File: src/rtl/key_exp_ctrl_if.sv
// Control bundle between the AES key-expansion sequencer (master) and its datapath/arbiter (slave).
// abort_in/abort_out exist only when KEY_EXP_ABORT_EN is defined.
interface key_exp_ctrl_if;
  logic       start_in;
  logic [1:0] conf_in;
  logic       sbox_gnt_in;
  logic       busy_out;
  logic       done_out;
  logic [2:0] key_word_sel_out;
  logic       wr_en_out;
  logic [5:0] wr_addr_out;
  logic [2:0] imodk_out;
  logic       rot_en_out;
  logic       sub_en_out;
  logic [3:0] rcon_idx_out;
  logic       sbox_req_out;
`ifdef KEY_EXP_ABORT_EN
  logic       abort_in;
  logic       abort_out;
`endif

  modport master (
`ifdef KEY_EXP_ABORT_EN
    input  abort_in,
    output abort_out,
`endif
    input  start_in, conf_in, sbox_gnt_in,
    output busy_out, done_out, key_word_sel_out, wr_en_out, wr_addr_out,
    output imodk_out, rot_en_out, sub_en_out, rcon_idx_out, sbox_req_out
  );

  modport slave (
`ifdef KEY_EXP_ABORT_EN
    output abort_in,
    input  abort_out,
`endif
    output start_in, conf_in, sbox_gnt_in,
    input  busy_out, done_out, key_word_sel_out, wr_en_out, wr_addr_out,
    input  imodk_out, rot_en_out, sub_en_out, rcon_idx_out, sbox_req_out
  );
endinterface

File: src/rtl/key_exp_ctrl.sv
// AES key-expansion sequencer: 1 cycle per plain word, 2+SBOX_LAT per S-box word; stalls in CALC until sbox_gnt_in.
// All outputs are registered. Optional abort path enabled by KEY_EXP_ABORT_EN.
module key_exp_ctrl #(
  parameter int SBOX_LAT = 1
) (
  input  logic           clk_in,
  input  logic           rst_in,
  key_exp_ctrl_if.master bus
);

  typedef enum logic [2:0] {S_IDLE, S_LOAD, S_CALC, S_WAIT, S_WRITE, S_DONE} state_t;

  state_t     state;
  logic [5:0] i;
  logic [2:0] imodk;
  logic [3:0] rcon;
  logic [2:0] nk_m1;
  logic [5:0] total_m1;
  logic [1:0] lat_cnt;
  logic       busy;
  logic       done;
  logic       wr_en;
  logic       rot_en;
  logic       sub_en;
  logic       sbox_req;
  logic [2:0] key_sel;

  logic [5:0] nxt_i;
  logic       nxt_wrap;
  logic [2:0] nxt_imodk;
  logic [3:0] nxt_rcon;
  logic       nxt_sub;
  logic       last;
  logic       adv;

  // Controls for word i+1 are precomputed so they are stable for its whole duration.
  always_comb begin
    nxt_i     = i + 6'd1;
    nxt_wrap  = (imodk == nk_m1);
    nxt_imodk = nxt_wrap ? 3'd0 : imodk + 3'd1;
    nxt_rcon  = nxt_wrap ? rcon + 4'd1 : rcon;
    nxt_sub   = nxt_wrap || ((nk_m1 == 3'd7) && (nxt_imodk == 3'd4) && (nxt_rcon != 4'd0));
    last      = (i == total_m1);
    adv       = (state == S_LOAD) || (state == S_WRITE) || ((state == S_CALC) && !sub_en);
  end

`ifdef KEY_EXP_ABORT_EN
  logic abort_q;
  assign bus.abort_out = abort_q;
`endif

  always_ff @(posedge clk_in or posedge rst_in) begin
    if (rst_in) begin
      state    <= S_IDLE;
      i        <= '0;
      imodk    <= '0;
      rcon     <= '0;
      nk_m1    <= 3'd3;
      total_m1 <= 6'd43;
      lat_cnt  <= '0;
      busy     <= 1'b0;
      done     <= 1'b0;
      wr_en    <= 1'b0;
      rot_en   <= 1'b0;
      sub_en   <= 1'b0;
      sbox_req <= 1'b0;
      key_sel  <= '0;
`ifdef KEY_EXP_ABORT_EN
      abort_q  <= 1'b0;
`endif
    end else begin
      done <= 1'b0;
`ifdef KEY_EXP_ABORT_EN
      abort_q <= 1'b0;
      if (bus.abort_in && busy) begin
        state    <= S_IDLE;
        i        <= '0;
        imodk    <= '0;
        rcon     <= '0;
        busy     <= 1'b0;
        wr_en    <= 1'b0;
        rot_en   <= 1'b0;
        sub_en   <= 1'b0;
        sbox_req <= 1'b0;
        key_sel  <= '0;
        abort_q  <= 1'b1;
      end else
`endif
      if (adv) begin
        if (last) begin
          state    <= S_DONE;
          i        <= '0;
          imodk    <= '0;
          rcon     <= '0;
          busy     <= 1'b0;
          done     <= 1'b1;
          wr_en    <= 1'b0;
          rot_en   <= 1'b0;
          sub_en   <= 1'b0;
          sbox_req <= 1'b0;
          key_sel  <= '0;
        end else begin
          i      <= nxt_i;
          imodk  <= nxt_imodk;
          rcon   <= nxt_rcon;
          rot_en <= nxt_wrap;
          sub_en <= nxt_sub;
          // rcon stays 0 exactly while i < Nk, i.e. while input key words are copied.
          if (nxt_rcon == 4'd0) begin
            state    <= S_LOAD;
            wr_en    <= 1'b1;
            sbox_req <= 1'b0;
            key_sel  <= nxt_i[2:0];
          end else begin
            state    <= S_CALC;
            wr_en    <= !nxt_sub;
            sbox_req <= nxt_sub;
            key_sel  <= '0;
          end
        end
      end else begin
        case (state)
          S_IDLE: begin
            if (bus.start_in) begin
              case (bus.conf_in)
                2'b00: begin nk_m1 <= 3'd3; total_m1 <= 6'd43; end
                2'b01: begin nk_m1 <= 3'd5; total_m1 <= 6'd51; end
                default: begin nk_m1 <= 3'd7; total_m1 <= 6'd59; end
              endcase
              state    <= S_LOAD;
              i        <= '0;
              imodk    <= '0;
              rcon     <= '0;
              busy     <= 1'b1;
              wr_en    <= 1'b1;
              rot_en   <= 1'b0;
              sub_en   <= 1'b0;
              sbox_req <= 1'b0;
              key_sel  <= '0;
            end
          end
          S_CALC: begin
            if (bus.sbox_gnt_in) begin
              state   <= S_WAIT;
              lat_cnt <= '0;
            end
          end
          S_WAIT: begin
            if (lat_cnt == 2'(SBOX_LAT - 1)) begin
              state    <= S_WRITE;
              sbox_req <= 1'b0;
              wr_en    <= 1'b1;
            end else begin
              lat_cnt <= lat_cnt + 2'd1;
            end
          end
          S_DONE:  state <= S_IDLE;
          default: ;
        endcase
      end
    end
  end

  assign bus.busy_out         = busy;
  assign bus.done_out         = done;
  assign bus.key_word_sel_out = key_sel;
  assign bus.wr_en_out        = wr_en;
  assign bus.wr_addr_out      = i;
  assign bus.imodk_out        = imodk;
  assign bus.rot_en_out       = rot_en;
  assign bus.sub_en_out       = sub_en;
  assign bus.rcon_idx_out     = rcon;
  assign bus.sbox_req_out     = sbox_req;

endmodule

File: src/flat_wrapper.sv
// flat-port wrapper written by rule: the top's interface ports become plain ports
module key_exp_ctrl_flat 
#(
  parameter int SBOX_LAT = 1
)
  (clk_in, rst_in, bus_start_in, bus_conf_in, bus_sbox_gnt_in, bus_busy_out, bus_done_out, bus_key_word_sel_out, bus_wr_en_out, bus_wr_addr_out, bus_imodk_out, bus_rot_en_out, bus_sub_en_out, bus_rcon_idx_out, bus_sbox_req_out);
  key_exp_ctrl_if bus_i ();
  input  logic clk_in;
  input  logic rst_in;
  input wire logic [$bits(bus_i.start_in)-1:0] bus_start_in;
  input wire logic [$bits(bus_i.conf_in)-1:0] bus_conf_in;
  input wire logic [$bits(bus_i.sbox_gnt_in)-1:0] bus_sbox_gnt_in;
  output wire logic [$bits(bus_i.busy_out)-1:0] bus_busy_out;
  output wire logic [$bits(bus_i.done_out)-1:0] bus_done_out;
  output wire logic [$bits(bus_i.key_word_sel_out)-1:0] bus_key_word_sel_out;
  output wire logic [$bits(bus_i.wr_en_out)-1:0] bus_wr_en_out;
  output wire logic [$bits(bus_i.wr_addr_out)-1:0] bus_wr_addr_out;
  output wire logic [$bits(bus_i.imodk_out)-1:0] bus_imodk_out;
  output wire logic [$bits(bus_i.rot_en_out)-1:0] bus_rot_en_out;
  output wire logic [$bits(bus_i.sub_en_out)-1:0] bus_sub_en_out;
  output wire logic [$bits(bus_i.rcon_idx_out)-1:0] bus_rcon_idx_out;
  output wire logic [$bits(bus_i.sbox_req_out)-1:0] bus_sbox_req_out;
  assign bus_i.start_in = bus_start_in;
  assign bus_i.conf_in = bus_conf_in;
  assign bus_i.sbox_gnt_in = bus_sbox_gnt_in;
  assign bus_busy_out = bus_i.busy_out;
  assign bus_done_out = bus_i.done_out;
  assign bus_key_word_sel_out = bus_i.key_word_sel_out;
  assign bus_wr_en_out = bus_i.wr_en_out;
  assign bus_wr_addr_out = bus_i.wr_addr_out;
  assign bus_imodk_out = bus_i.imodk_out;
  assign bus_rot_en_out = bus_i.rot_en_out;
  assign bus_sub_en_out = bus_i.sub_en_out;
  assign bus_rcon_idx_out = bus_i.rcon_idx_out;
  assign bus_sbox_req_out = bus_i.sbox_req_out;
  key_exp_ctrl #(.SBOX_LAT(SBOX_LAT)) u_core (.clk_in(clk_in), .rst_in(rst_in), .bus(bus_i));
endmodule
File: config.mk
export PLATFORM = ihp-sg13g2
export DESIGN_NAME = key_exp_ctrl_flat
export DESIGN_NICKNAME = d
export VERILOG_FILES = /design/src/rtl/key_exp_ctrl_if.sv /design/src/rtl/key_exp_ctrl.sv /design/src/flat_wrapper.sv
export SDC_FILE = /design/constraint.sdc
export NUM_CORES = 1
export LEC_CHECK = 0
export BUFFER_PORTS_ARGS = -buffer_cell sg13g2_buf_4
export CAP_MARGIN = 25
export CORE_ASPECT_RATIO = 2
export CORE_MARGIN = 18
export CORE_UTILIZATION = 24
export CTS_CLUSTER_DIAMETER = 120
export CTS_CLUSTER_SIZE = 4
export DETAILED_ROUTE_END_ITERATION = 7
export GPL_TIMING_DRIVEN = 0
export PLACE_DENSITY = 0.37
export SLEW_MARGIN = 10
export SYNTH_ARGS = -nofsm -noshare
export SYNTH_HDL_FRONTEND = slang
export SYNTH_SLANG_ARGS = --single-unit
File: constraint.sdc
create_clock -name clk_in -period 1.7 [get_ports clk_in]
set_input_delay 0.17 -clock clk_in [delete_from_list [all_inputs] [get_ports clk_in]]
set_output_delay 0.17 -clock clk_in [all_outputs]
set_load 0.1 [all_outputs]
Word level (Yosys, flattened, before mapping)
Cells that the tools add are included.

word-level totals
  bits in registers = 36
  latch bits = 0
  RAM bits = 0
  bits in read-only memories = 0
  output and inout port bits = 22
  memories kept = 0

cells by class
  add/subtract/negate cells = 4
  multipliers = 0
  divide/modulo/power cells = 0
  $lt $le $gt $ge = 0
  equal/unequal tests = 16
  shift operators = 0
  mux-type cells = 51
  bitwise logic cells = 1
  reductions and logical operators = 24

operator list
  kind                                                              count
  3-bit two-way mux                                                 13
  6-bit two-way mux                                                 4
  1-bit two-way mux                                                 20
  4-bit two-way mux                                                 5
  3-bit == test (second input constant)                             4
  3-bit case mux with 4 select lines                                1
  5-bit case mux with 2 select lines                                1
  3-bit AND reduction                                               3
  4-bit AND reduction                                               2
  6-bit by 1-bit adder with 6-bit output (second input constant)    1
  3-bit by 2-bit == test with 1-bit output (second input constant)  2
  6-bit == test                                                     1
  2-bit two-way mux                                                 3
  3-bit by 2-bit != test with 1-bit output (second input constant)  2
  3-bit case mux with 2 select lines                                1
  2-bit nonzero test                                                3
  5-bit nonzero test                                                1
  4-bit by 1-bit adder with 4-bit output (second input constant)    1
  2-bit logical NOT                                                 2
  4-bit logical NOT                                                 1
  2-bit != test (second input constant)                             2
  1-bit case mux with 2 select lines                                2
  2-bit case mux with 2 select lines                                1
  4-bit nonzero test                                                1
  14 further kinds                                                  19

Longest topological paths before layout
Gate-level depths: netlist of run 1.

  depth after elaboration = 10
  depth in mapped cells = 7
  depth with buffers taken out = 6

Least setup slack after synthesis of run 1
OpenSTA, ideal clock, no wires.

  path kind = flip-flop to flip-flop
  start = register u_core.imodk[1], in the netlist u_core.bus.imodk_out[1]
  end = register u_core.state[1]
  library setup time = 0.128 ns
  arrival time = 1.306 ns
  data required time = 1.572 ns
  setup slack = 0.266 ns
  cell stages (with the launch flop) = 6
  buffers on the path = 0
  period minus slack after synthesis = 1.434 ns
  cells stage by stage = dfrbpq_1 xor2_1 nand3_1 a221oi_1 a21oi_1 o21ai_1

between the ends
  longest elaborated chain between the ends = 6

RTL lines
  element                 line                 source
  start, declared         key_exp_ctrl.sv:15   logic [2:0] imodk;
  start signal, assigned  key_exp_ctrl.sv:104  imodk <= nxt_imodk;
  3-bit == test           key_exp_ctrl.sv:39   nxt_wrap = (imodk == nk_m1);
  4-bit two-way mux       key_exp_ctrl.sv:41   nxt_rcon = nxt_wrap ? rcon + 4'd1 : rcon;
  4-bit logical NOT       key_exp_ctrl.sv:109  if (nxt_rcon == 4'd0) begin
  2-bit two-way mux       key_exp_ctrl.sv:109
  3-bit two-way mux       key_exp_ctrl.sv:90   if (last) begin
  3-bit two-way mux       key_exp_ctrl.sv:89   if (adv) begin
  end signal, assigned    key_exp_ctrl.sv:91   state <= S_DONE;
  end signal, assigned    key_exp_ctrl.sv:110  state <= S_LOAD;
  end signal, assigned    key_exp_ctrl.sv:115  state <= S_CALC;
  end, declared           key_exp_ctrl.sv:13   state_t state;

Every way passes these cells.
A chain may end at the register's enable or synchronous reset.

Worst setup path in the final report of run 1
  start = register u_core.state[1]
  end = register u_core.i[1], in the netlist u_core.bus.wr_addr_out[1]

between the ends
  longest elaborated chain between the ends = 5
  elaborated cells between the ends (all ways) = 11
  classes of those cells = 3 x eq/ne; 1 x mux; 7 x reduce/logical

RTL lines
  element                                                                 line                 source
  start signal, assigned                                                  key_exp_ctrl.sv:54   state <= S_IDLE;
  start signal, assigned                                                  key_exp_ctrl.sv:91
  start signal, assigned                                                  key_exp_ctrl.sv:110
  3-bit by 1-bit == test with 1-bit output, or another cell as far along  key_exp_ctrl.sv:44   adv = (state == S_LOAD) || (state == S_WRITE) || ((state == S_CALC) && !sub_en);
  1-bit logical OR / 1-bit logical AND (equally long branches)            key_exp_ctrl.sv:44
  1-bit logical OR                                                        key_exp_ctrl.sv:44
  2-bit nonzero test (no source line)                                     -
  2-bit AND reduction (no source line)                                    -
  end signal, assigned                                                    key_exp_ctrl.sv:103  i <= nxt_i;
  end, declared                                                           key_exp_ctrl.sv:14   logic [5:0] i;

Parallel ways exist; a longest one is shown, timed or not.

==> impl_metrics.sql, run 1 <==
INSERT INTO impl_metrics (metric_group, metric, value, unit) VALUES
('worst_hold_path', 'min_path_cells', '3', ''),
('floorplanning', 'coreArea', '0.01265', 'mm2'),
('worst_setup_path', 'cpPeakStageDelay', '0.22', 'ns'),
('sta', 'skew', '0.003811', 'ns'),
('detailed_routing', 'routed_wl_metal4', '262', 'um'),
('detailed_routing', 'routed_wirelength', '7.845', 'mm'),
('synthesis', 'post_synthesis_instance_area', '0.003068', 'mm2'),
('worst_setup_path', 'cp-end-kind', 'register', ''),
('power', 'power.static_leakage', '562.3', 'nW'),
('sta', 'clock.fmax', '647.3', 'MHz'),
('grt', 'grt_overflow', '0', ''),
('sta', 'final_max_slew_viol_count', '0', ''),
('power', 'int_power', '0.002337', 'W'),
('worst_setup_path', 'beginning_of_the_worst_register_to_register_path', 'u_core.state[1]', ''),
('power', 'combinationalPowerShare', '48.5', '%'),
('sta', 'layout_worst_path_cycle_share', '90.87', '%'),
('synthesis', 'post_synth_cell_types', '28', ''),
('layout', 'filler_cell_count', '912', ''),
('synthesis', 'warnings_synthesis', '1', ''),
('run', 'drv.max_cap_violation_count', '0', ''),
('power', 'power.ir.vdd_worst', '4.700', 'mV'),
('floorplanning', 'boundaryPins', '28', ''),
('layout', 'most_frequent_cells_in_the_layout', '29 x sg13g2_o21ai_1, 29 x sg13g2_dfrbpq_1, 27 x sg13g2_buf_4, 25 x sg13g2_inv_1, 18 x sg13g2_nand2_1', ''),
('power', 'p_switching', '0.001864', 'W'),
('floorplanning', 'rows', '42', ''),
('clock_network', 'numClockSinks', '29', ''),
('layout', 'final-seq-area', '0.001421', 'mm2'),
('detailed_routing', 'detailroute.wirelength.metal3', '2.699', 'mm'),
('power', 'seq_power_share', '37.1', '%'),
('clock_network', 'clock-root-buffer', 'sg13g2_buf_8', ''),
('place', 'placed_standard_cell_area', '0.003540', 'mm2'),
('worst_setup_path', 'path_cells', 'buf_2 -> buf_1 -> nand2b_1 -> o21ai_1 -> a21oi_1 -> buf_1 -> buf_2 -> o21ai_1 -> o21ai_1', ''),
('floorplanning', 'design.die.area', '0.02271', 'mm2'),
('detailed_routing', 'vias', '1614', ''),
('floorplanning', 'fp.dieW', '116.0', 'um'),
('clock_network', 'hold_buf_count_cts', '0', ''),
('floorplanning', 'nWellTaps', '0', ''),
('detailed_routing', 'drtAntennaViolNets', '0', ''),
('worst_setup_path', 'critPathMaxFanout', '8', ''),
('grt', 'antenna_violations_before_repair', '0', ''),
('synthesis', 'synthesis.instances', '207', ''),
('grt', 'globalRouteTotalUtil', '5.132', '%'),
('worst_hold_path', 'worst_hold_path_type', 'primary input to register', ''),
('grt', 'grt_start_max_net_pins', '9', ''),
('worst_setup_path', 'regToRegSetupSlack', '0.16', 'ns'),
('layout', 'post_route_cells_drive_above_1_share', '17.51', '%'),
('power', 'switching_share', '44.37', '%'),
('sta', 'max_slew.worst_pin.slew', '0.3358', 'ns'),
('synthesis', 'postSynthRegisterBits', '29', ''),
('clock_network', 'postcts_resize_cnt', '0', ''),
('layout', 'finish.net_count', '262', ''),
('place', 'dp_hpwl', '6.247', 'mm'),
('worst_setup_path', 'worst-r2r-cell-count', '9', ''),
('clock_network', 'cts_tree', 'done', ''),
('worst_setup_path', 'path_class', 'register to register', ''),
('sta', 'setup_viols_final', '0', ''),
('place', 'buffer_ports.inserted', '27', ''),
('layout', 'finalInstanceArea', '0.003770', 'mm2'),
('sta', 'fin_tns_setup', '0', 'ns'),
('run_status', 'outcome', 'finished clean', ''),
('power', 'powerDensity', '1114', 'mW/mm2'),
('detailed_routing', 'drt_iter0_markers', '105', ''),
('clock_network', 'postCtsSetupBuffers', '0', ''),
('place', 'gp_congestion', '0.4678', ''),
('detailed_routing', 'vias_per_cell', '6.280', ''),
('sta', 'slew_headroom', '86.61', '%'),
('detailed_routing', 'detail_route.first_pass.iterations', '4', ''),
('floorplanning', 'die_height', '195.9', 'um'),
('sta', 'grt_setup_unrepaired', 'false', ''),
('clock_network', 'worst_setup_hold_path_clk_slew', '0.03', 'ns'),
('worst_hold_path', 'hold_path.startpoint', 'bus_conf_in[0]', '');
-- cell usage after synthesis, drive strengths merged --
cell    count  area, um2
nand3b      2      25.40
inv        22      119.8
and3        3      38.10
nand4       6      65.32
nor4        3      54.43
nand2      19      141.5
xnor2       4      58.06
nand3       8      72.58
mux2        1      18.14
nand2b      7      63.50
buf         8      63.50
a22oi       4      43.39
a221oi      7      101.6
xor2        3      43.55
nor2       13      94.35
a21oi      17      159.7
and2        5      45.36
o21ai      29      263.1
a21o        5      63.50
or2         3      27.22
nor3        3      27.22
dfrbpq     29       1421
nor2b       6      58.06
-- per-stage QoR --
stage | total power, W | utilization (%) | std cells | hold slack [ns] | worst slack [ns]
6_report | 0.004202 | 29.80 | 257 | 0.1899 | 0.1552
5_1_grt | 0.004469 | 29.80 | 257 | 0.1854 | 0.01029
4_1_cts | 0.004251 | 29.79 | 257 | 0.1885 | 0.08711
3_5_place_dp | 0.003628 | 27.98 | 245 | 0.2884 | 0.09382
3_3_place_gp | 0.003591 | 27.35 | 234 | 0.2851 | 0.3291
2_1_floorplan | 0.002986 | - | 207 | 0.2789 | 0.2664
-- worst max-delay path, delay by kind of cell, from the launching register on --
kind	cells	cell delay (ns)
buffers and inverters	4	0.57
AOI/OAI and AO/OA	4	0.52
DFF	1	0.22
and+or+nand+nor	1	0.12
-- kinds of logic (layout without fill, tap and decap cells) --
logic type	count (synthesis)	in the layout	synth area share, %
buf+inv	30	80	5.973
simple gates	78	78	23.24
flops	29	29	46.31
compound gates	62	62	20.58
mux	1	1	0.5914
xor+xnor	7	7	3.312
-- how the worst max path moves through the flow --
stage,endpoint,depth (start not counted),slack [ns],startpoint
after floorplan,u_core.state[1],5,0.27,u_core.bus.imodk_out[1]
after global placement,u_core.bus.wr_addr_out[1],7,0.33,u_core.state[1]
after detailed placement,u_core.bus.wr_addr_out[1],9,0.09,u_core.state[1]
after CTS,u_core.bus.wr_addr_out[1],9,0.09,u_core.state[1]
after global routing,u_core.bus.wr_addr_out[1],9,0.01,u_core.state[1]
final,u_core.bus.wr_addr_out[1],9,0.16,u_core.state[1]
-- state kept, by name, indices dropped and copies added, names as in the netlist --
name / flops
u_core.lat_cnt: 2
u_core.bus.rcon_idx_out: 4
u_core.bus.imodk_out: 3
u_core.bus.wr_addr_out: 6
u_core.bus.sbox_req_out: 1
u_core.bus.busy_out: 1
u_core.bus.wr_en_out: 1
u_core.bus.done_out: 1
u_core.total_m1: 2
u_core.bus.sub_en_out: 1
u_core.bus.key_word_sel_out: 3
u_core.bus.rot_en_out: 1
u_core.state: 3
-- power groups by stage --
stage	clock network [W]	logic, W	registers, W
finish	0.000608	0.00204	0.00156
global route	0.000652	0.00222	0.00159
CTS	0.000622	0.00206	0.00157
detailed placement	0	0.00206	0.00157
global placement	0	0.00202	0.00157
floorplan	0	0.000838	0.00215
-- layer usage --
layer	vias up	track usage, %
Metal1	847	-
Metal3	36	6.176
Metal5	-	0
Metal2	731	15.23
Metal4	0	0.3944
-- layout make-up --
type	instances	area share, %
multi-input combinational	148	38.84
sequential	29	37.68
timing repair buffer	38	12.56
clock buffer	9	5.630
inverter	22	3.176
buffer	8	1.684
clock inverter	3	0.4331
No activity file was read; power rests on OpenSTA's default activity.
==> run 2: changes to the inputs <==
--- a/config.mk
+++ b/config.mk
@@ -7,14 +7,14 @@
 export LEC_CHECK = 0
 export BUFFER_PORTS_ARGS = -buffer_cell sg13g2_buf_4
 export CAP_MARGIN = 25
-export CORE_ASPECT_RATIO = 2
 export CORE_MARGIN = 18
-export CORE_UTILIZATION = 24
+export CORE_UTILIZATION = 48
 export CTS_CLUSTER_DIAMETER = 120
 export CTS_CLUSTER_SIZE = 4
 export DETAILED_ROUTE_END_ITERATION = 7
-export GPL_TIMING_DRIVEN = 0
-export PLACE_DENSITY = 0.37
+export GPL_ROUTABILITY_DRIVEN = 0
+export GPL_TIMING_DRIVEN = 1
+export PLACE_DENSITY = 0.67
 export SLEW_MARGIN = 10
 export SYNTH_ARGS = -nofsm -noshare
 export SYNTH_HDL_FRONTEND = slang
==> run 2 against run 1 <==
  * Global-route usage is 1.1 points higher
  * Power is 7.0% lower
  * Sequential power hardly changed
  * Count of clock-buffer cells in the layout stayed put
  * Largest cell class unchanged
==> impl_metrics.sql, run 2 (same netlist as run 1, synthesis figures left out) <==
INSERT INTO impl_metrics (metric_group, metric, value, unit) VALUES
('worst_hold_path', 'worst_hold_path_type', 'primary input to register', ''),
('sta', 'setup_viols_final', '0', ''),
('detailed_routing', 'drtAntennaViolNets', '0', ''),
('sta', 'drv_fanout', '0', ''),
('layout', 'finalInstanceArea', '0.003623', 'mm2'),
('detailed_routing', 'drt_iter0_markers', '92', ''),
('power', 'powerDensity', '1079', 'mW/mm2'),
('sta', 'clock.fmax', '709.6', 'MHz'),
('layout', 'filler_cell_count', '334', ''),
('grt', 'vias_in_the_first_global_route', '1586', ''),
('floorplanning', 'boundaryPins', '28', ''),
('worst_setup_path', 'cp_data_arrival_time', '1.49', 'ns'),
('clock_network', 'postCtsSetupBuffers', '0', ''),
('clock_network', 'insertion_delay', '0.22', 'ns'),
('run', 'drv.max_cap_violation_count', '0', ''),
('sta', 'finalCriticalPeriod', '1.409', 'ns'),
('detailed_routing', 'vias_per_cell', '6.365', ''),
('place', 'dp_hpwl', '4.598', 'mm'),
('floorplanning', 'starting_density_of_the_core', '50.93', '%'),
('worst_setup_path', 'worstReg2RegEnd', 'u_core.bus.wr_addr_out[2]', ''),
('power', 'power.ir.vdd_worst', '8.449', 'mV'),
('sta', 'max_slew.worst_pin.slew', '0.3077', 'ns'),
('clock_network', 'clock_tree.buffer_depth', '2', ''),
('sta', 'layout_worst_path_cycle_share', '82.90', '%'),
('worst_setup_path', 'critPathMaxFanout', '8', ''),
('sta', 'hold_ws', '0.1454', 'ns'),
('floorplanning', 'fp.dieW', '116.0', 'um'),
('worst_setup_path', 'beginning_of_the_worst_register_to_register_path', 'u_core.state[0]', ''),
('detailed_routing', 'routed_wire_length_per_instance', '23.76', 'um'),
('grt', 'globalRouteTotalUtil', '6.240', '%'),
('sta', 'final_max_slew_viol_count', '0', ''),
('detailed_routing', 'vias', '1585', ''),
('grt', 'grt_start_max_net_pins', '9', ''),
('grt', 'grt_first_pass_wirelength', '9.612', 'mm'),
('floorplanning', 'coreArea', '0.006024', 'mm2'),
('sta', 'fin_tns_setup', '0', 'ns'),
('layout', 'post_route_cells_drive_above_1_share', '16.47', '%'),
('worst_hold_path', 'timing.hold.worst_endpoint', 'u_core.total_m1[3]', ''),
('clock_network', 'postcts_resize_cnt', '0', ''),
('layout', 'antenna_cells', '0', ''),
('worst_setup_path', 'cp-end-kind', 'register', ''),
('sta', 'slew_headroom', '87.73', '%'),
('floorplanning', 'die_height', '116.0', 'um'),
('worst_setup_path', 'worst_setup_path_start_kind', 'register', ''),
('layout', 'layout_commonest_cell', 'sg13g2_buf_4', ''),
('worst_setup_path', 'worst-r2r-cell-count', '7', ''),
('place', 'buffer_ports.inserted', '27', ''),
('clock_network', 'h_tree_level_count', '3', ''),
('run_status', 'outcome', 'finished clean', ''),
('grt', 'antenna_violations_before_repair', '0', ''),
('clock_network', 'cts_tree', 'done', ''),
('sta', 'final_hold_viol_count', '0', ''),
('worst_hold_path', 'min_path_cells', '3', ''),
('clock_network', 'numClockSinks', '29', ''),
('power', 'power.static_leakage', '168.7', 'nW'),
('floorplanning', 'nWellTaps', '0', ''),
('layout', 'most_frequent_cells_in_the_layout', '36 x sg13g2_buf_4, 29 x sg13g2_o21ai_1, 29 x sg13g2_dfrbpq_1, 25 x sg13g2_inv_1, 18 x sg13g2_nand2_1', ''),
('worst_setup_path', 'path_class', 'register to register', ''),
('clock_network', 'worst_setup_hold_path_clk_slew', '0.04', 'ns'),
('worst_setup_path', 'worstPathRequired', '1.78', 'ns'),
('detailed_routing', 'detail_route.first_pass.iterations', '4', ''),
('floorplanning', 'design.die.area', '0.01344', 'mm2'),
('worst_setup_path', 'regToRegSetupSlack', '0.29', 'ns'),
('grt', 'grt_overflow', '0', ''),
('floorplanning', 'rows', '20', ''),
('detailed_routing', 'drc_errors', '0', ''),
('sta', 'grt_setup_unrepaired', 'false', ''),
('clock_network', 'tritoncts.num_buffers', '9', ''),
('layout', 'largest_reg_flops', '6', ''),
('worst_hold_path', 'hold_path.startpoint', 'bus_conf_in[0]', ''),
('detailed_routing', 'routed_wirelength', '5.917', 'mm'),
('clock_network', 'hold_buf_count_cts', '0', ''),
('clock_network', 'clock-root-buffer', 'sg13g2_buf_4', ''),
('layout', 'finish.net_count', '254', ''),
('place', 'placed_standard_cell_area', '0.003476', 'mm2'),
('sta', 'skew', '0.008249', 'ns'),
('layout', 'area.growth.synth_to_final', '18.10', '%');
## run 2: changes by cell type in the layout (fill, tap and decap cells not counted)
cell,change
sg13g2_buf_1,-4
sg13g2_buf_8,-9
sg13g2_buf_2,-4
sg13g2_buf_4,+9
## run 2: layer usage
metal	track usage (%)	routed length, um
Metal2	14.87	2928
Metal3	10.54	2841
Metal4	0.06966	146
Metal5	0	0
## run 2: final cells by class
cell class              count  area, um2  share of cell area (%)
flip-flops and latches     29       1421                   39.21
repair buffers             38      471.7                   13.02
multi-input cells         148       1464                   40.41
clock inverters             3      16.33                  0.4507
clock buffers               9      130.6                   3.605
inverters                  22      119.8                   3.305
## run 2: report_power, final
part	switching (W)	internal, W
sequential	0.000223	0.00132
combinational	0.00138	0.000609
clock	0.000173	0.000198
total	0.00178	0.00213
## run 2: per-stage QoR
step	setup slack [ns]	cells	utilization, %	total power [W]
6_report	0.2907	249	60.15	0.003909
5_1_grt	0.1592	249	60.15	0.004128
4_1_cts	0.3019	249	60.15	0.003915
3_5_place_dp	0.3107	237	57.71	0.003537
3_3_place_gp	0.3695	237	57.71	0.003494
2_1_floorplan	0.2664	207	-	0.002986
## run 2: how the worst max path moves through the flow
stage	startpoint	to	slack (ns)	cells after the start
after floorplan	u_core.bus.imodk_out[1]	u_core.state[1]	0.27	5
after global placement	u_core.state[1]	u_core.bus.imodk_out[1]	0.37	7
after global routing	u_core.state[0]	u_core.bus.wr_addr_out[2]	0.16	7
after CTS	u_core.state[0]	u_core.bus.wr_addr_out[5]	0.30	7
after detailed placement	u_core.state[0]	u_core.bus.wr_addr_out[5]	0.31	7
final	u_core.state[0]	u_core.bus.wr_addr_out[2]	0.29	7
## run 2: critical path, stage by stage, from the launching register on
cell and delay (ns):
sg13g2_dfrbpq_1 0.19, sg13g2_buf_1 0.13, sg13g2_nor2b_2 0.13, sg13g2_nand2_2 0.11
sg13g2_a221oi_1 0.27, sg13g2_buf_1 0.23, sg13g2_nand4_1 0.15, sg13g2_o21ai_1 0.07
==> run 3: changes to the inputs <==
--- a/config.mk
+++ b/config.mk
@@ -5,6 +5,7 @@
 export SDC_FILE = /design/constraint.sdc
 export NUM_CORES = 1
 export LEC_CHECK = 0
+export ABC_AREA = 1
 export BUFFER_PORTS_ARGS = -buffer_cell sg13g2_buf_4
 export CAP_MARGIN = 25
 export CORE_MARGIN = 18
@@ -14,7 +15,7 @@
 export DETAILED_ROUTE_END_ITERATION = 7
 export GPL_ROUTABILITY_DRIVEN = 0
 export GPL_TIMING_DRIVEN = 1
-export PLACE_DENSITY = 0.67
+export PLACE_DENSITY = 0.68
 export SLEW_MARGIN = 10
 export SYNTH_ARGS = -nofsm -noshare
 export SYNTH_HDL_FRONTEND = slang
==> constraint.sdc (replaced) <==
create_clock -name clk_in -period 1.5 [get_ports clk_in]
set_input_delay 0.15 -clock clk_in [delete_from_list [all_inputs] [get_ports clk_in]]
set_output_delay 0.15 -clock clk_in [all_outputs]
set_load 0.1 [all_outputs]
==> run 3 against run 2 <==
  * Via count is 14% lower
  * Cell count decreased by 3.2%
  * Power grew 1.6%
  * Synthesized cell count decreased by 7.7%
  * Combinational power shrank 4%
  * Die area decreased by 6.6%
  * Largest cell class is now flip-flops and latches
==> impl_metrics.sql, run 3 <==
INSERT INTO impl_metrics (metric_group, metric, value, unit) VALUES
('run_status', 'outcome', 'finished clean', ''),
('floorplanning', 'boundaryPins', '28', ''),
('detailed_routing', 'vias', '1356', ''),
('clock_network', 'numClockSinks', '29', ''),
('synthesis', 'post_synth_cell_types', '21', ''),
('floorplanning', 'nWellTaps', '0', ''),
('synthesis', 'warnings_synthesis', '1', ''),
('grt', 'globalRoutemetal4Util', '0.2309', '%'),
('clock_network', 'cts_tree', 'done', ''),
('sta', 'skew', '0.008191', 'ns'),
('grt', 'vias_in_the_first_global_route', '1361', ''),
('sta', 'setup_viols_final', '0', ''),
('grt', 'grt_start_max_net_pins', '9', ''),
('grt', 'grt_first_pass_wirelength', '8.157', 'mm'),
('grt', 'globalRouteTotalUtil', '6.044', '%'),
('layout', 'antenna_cells', '0', ''),
('layout', 'post_route_cells_drive_above_1_share', '26.97', '%'),
('detailed_routing', 'detail_route.first_pass.iterations', '4', ''),
('place', 'buffer_ports.inserted', '27', ''),
('worst_setup_path', 'critPathBufInv', '2', ''),
('sta', 'slew_headroom', '90.71', '%'),
('layout', 'finish.net_count', '242', ''),
('worst_hold_path', 'hold_path.startpoint', 'bus_conf_in[0]', ''),
('synthesis', 'postSynthRegisterBits', '29', ''),
('floorplanning', 'rows', '19', ''),
('sta', 'layout_worst_path_cycle_share', '88.99', '%'),
('clock_network', 'h_tree_level_count', '3', ''),
('synthesis', 'mappedNetlistNets', '197', ''),
('place', 'dp_hpwl', '4.017', 'mm'),
('run', 'drv.max_cap_violation_count', '0', ''),
('worst_setup_path', 'cp-end-kind', 'register', ''),
('worst_setup_path', 'cpPeakStageDelay', '0.21', 'ns'),
('synthesis', 'post_synthesis_instance_area', '0.002778', 'mm2'),
('detailed_routing', 'drtAntennaViolNets', '0', ''),
('worst_hold_path', 'timing.hold.worst_endpoint', 'u_core.total_m1[3]', ''),
('worst_setup_path', 'regToRegSetupSlack', '0.17', 'ns'),
('worst_hold_path', 'worst_hold_path_type', 'primary input to register', ''),
('synthesis', 'synth_top_area_cell', 'sg13g2_dfrbpq_1', ''),
('synthesis', 'synthesis.instances', '191', ''),
('worst_setup_path', 'cp_slowest_cell', 'sg13g2_dfrbpq_1', ''),
('sta', 'clock.fmax', '749.1', 'MHz'),
('synthesis', 'yosys-top-cells-area', 'sg13g2_dfrbpq_1 51%, sg13g2_nand2_1 8.6%, sg13g2_o21ai_1 6.9%', ''),
('sta', 'fin_tns_setup', '0', 'ns'),
('clock_network', 'hold_buf_count_cts', '0', ''),
('worst_setup_path', 'beginning_of_the_worst_register_to_register_path', 'u_core.state[2]', ''),
('floorplanning', 'coreArea', '0.005412', 'mm2'),
('grt', 'groute.layer.metal2.usage', '16.12', '%'),
('layout', 'layout.core_utilization', '62.79', '%'),
('clock_network', 'postcts_resize_cnt', '0', ''),
('synthesis', 'synth_flop_cell', 'sg13g2_dfrbpq_1', ''),
('grt', 'grt_overflow', '0', ''),
('floorplanning', 'starting_density_of_the_core', '51.32', '%'),
('sta', 'final_hold_viol_count', '0', ''),
('power', 'power.ir.vdd_worst', '15.42', 'mV'),
('sta', 'max_slew.worst_pin.slew', '0.2330', 'ns'),
('sta', 'finalCriticalPeriod', '1.335', 'ns'),
('worst_setup_path', 'path_class', 'register to register', ''),
('synthesis', 'synth.yosys.seq_area_share', '51.14', '%'),
('power', 'power.static_leakage', '144.0', 'nW'),
('floorplanning', 'fp.dieW', '112.1', 'um'),
('worst_setup_path', 'worst_setup_path_start_kind', 'register', ''),
('synthesis', 'synthTopCellsByCount', '33 x sg13g2_nand2_1, 29 x sg13g2_dfrbpq_1, 27 x sg13g2_inv_1', ''),
('layout', 'filler_cell_count', '293', ''),
('clock_network', 'tritoncts.num_buffers', '9', ''),
('layout', 'area.growth.synth_to_final', '22.34', '%'),
('sta', 'final_max_slew_viol_count', '0', ''),
('detailed_routing', 'vias_per_cell', '5.627', ''),
('detailed_routing', 'drc_errors', '0', ''),
('power', 'powerDensity', '1169', 'mW/mm2'),
('sta', 'drv_fanout', '0', ''),
('detailed_routing', 'routed_wirelength', '4.992', 'mm'),
('synthesis', 'synth_most_common_cell', 'sg13g2_nand2_1', ''),
('grt', 'grt_most_used_layer', 'Metal2', ''),
('clock_network', 'worst_setup_hold_path_clk_slew', '0.04', 'ns'),
('synthesis', 'synth.avg_cell_area', '14.54', 'um2'),
('floorplanning', 'design.die.area', '0.01256', 'mm2'),
('worst_setup_path', 'critical-path-top-delay-family', 'simple AND/OR/NAND/NOR gates', ''),
('worst_setup_path', 'worst-r2r-cell-count', '10', ''),
('layout', 'layout_commonest_cell', 'sg13g2_buf_4', ''),
('grt', 'antenna_violations_before_repair', '0', ''),
('worst_setup_path', 'worstReg2RegEnd', 'u_core.state[0]', ''),
('layout', 'most_frequent_cells_in_the_layout', '36 x sg13g2_buf_4, 33 x sg13g2_nand2_1, 30 x sg13g2_inv_1, 28 x sg13g2_dfrbpq_1, 21 x sg13g2_o21ai_1', ''),
('detailed_routing', 'routed_wire_length_per_instance', '20.71', 'um'),
('synthesis', 'yosys.area.top_type_share', '51.14', '%'),
('clock_network', 'clock-root-buffer', 'sg13g2_buf_4', ''),
('grt', 'grt.metal3_usage', '8.783', '%'),
('clock_network', 'insertion_delay', '0.22', 'ns'),
('worst_setup_path', 'worstPathRequired', '1.60', 'ns'),
('floorplanning', 'die_height', '112.1', 'um'),
('worst_setup_path', 'critPathMaxFanout', '6', ''),
('worst_setup_path', 'cp_data_arrival_time', '1.43', 'ns'),
('clock_network', 'clock_tree.buffer_depth', '2', ''),
('worst_setup_path', 'path_cells', 'nor2_2 -> inv_2 -> nor2_2 -> nand2_1 -> nand2_2 -> inv_1 -> nand2_1 -> nand3_1 -> a21oi_1 -> a22oi_1', ''),
('worst_hold_path', 'min_path_cells', '3', ''),
('detailed_routing', 'drt_iter0_markers', '47', ''),
('layout', 'largest_reg_flops', '6', '');
-- run 3: cell count changes in the layout (fill, tap and decap cells not counted), sizes merged, moves of 5 or more --
cell	previous run	this run
nor2b	6	1
inv	25	36
nand2b	7	1
a21oi	17	11
a221oi	7	0
a21o	5	0
and2	5	0
nand2	19	47
o21ai	29	21
nor2	13	21
-- run 3: how the worst max path moves through the flow --
stage / cells after the start / end / slack [ns] / from
CTS: 13 / u_core.bus.wr_addr_out[5] / 0.17 / u_core.state[2]
global route: 13 / u_core.bus.wr_addr_out[5] / -0.007 / u_core.state[2]
global placement: 11 / u_core.state[0] / 0.22 / u_core.bus.imodk_out[2]
floorplan: 13 / u_core.bus.wr_en_out / 0.02 / u_core.bus.imodk_out[2]
finish: 10 / u_core.state[0] / 0.17 / u_core.state[2]
detailed placement: 13 / u_core.bus.wr_addr_out[5] / 0.21 / u_core.state[2]
-- run 3: repair_timing --
item	4_1_cts	5_1_grt
setup buffers	0	2
setup endpoints to repair	0	1
hold endpoints to repair	0	0
-- run 3: kinds of logic (layout without fill, tap and decap cells) --
group / Yosys count / count (layout) / synth area share, %
buf+inv: 34 / 84 / 7.250
flops: 29 / 29 / 51.14
xor+xnor: 4 / 4 / 2.090
compound gates: 33 / 33 / 11.04
simple gates: 91 / 91 / 28.48
-- run 3: area by class of cell --
cell class / count / area (um2) / share of cell area [%]
Clock buffer: 13 / 159.7 / 4.698
Clock inverter: 3 / 16.33 / 0.4805
Inverter: 33 / 194.1 / 5.713
Multi-Input combinational cell: 128 / 1156 / 34.01
Sequential cell: 29 / 1422 / 41.86
Timing Repair Buffer: 35 / 450.0 / 13.24
-- run 3: report_power, final --
part	switching, W	total, W	internal (W)
sequential	0.000147	0.00160	0.00145
combinational	0.00139	0.00192	0.000535
clock	0.000195	0.000450	0.000255
total	0.00173	0.00397	0.00224
-- run 3: worst reg2reg max path, stage by stage (launching register included) --
cell	delay (ns)
sg13g2_dfrbpq_1	0.21
sg13g2_nor2_2	0.08
sg13g2_inv_2	0.06
sg13g2_nor2_2	0.08
sg13g2_nand2_1	0.11
sg13g2_nand2_2	0.11
sg13g2_inv_1	0.12
sg13g2_nand2_1	0.05
sg13g2_nand3_1	0.19
sg13g2_a21oi_1	0.12
sg13g2_a22oi_1	0.09
-- run 3: stage by stage --
step / setup WS [ns] / instances / cell area [um2] / hold slack [ns] / total power, W
after floorplan: 0.01879 / 191 / 2780 / 0.2553 / 0.003048
after global placement: 0.2213 / 223 / 3208 / 0.2802 / 0.003513
after detailed placement: 0.2110 / 223 / 3208 / 0.2962 / 0.003536
after CTS: 0.1677 / 239 / 3384 / 0.1060 / 0.003997
after global routing: -0.007256 / 241 / 3398 / 0.1068 / 0.004223
final: 0.1651 / 241 / 3398 / 0.1153 / 0.003972
-- run 3: routing by layer --
metal / routed length [um] / part of all wire, %
Metal2: 2740 / 55
Metal3: 2059 / 41
Metal4: 192 / 3.8
Metal5: 0 / 0
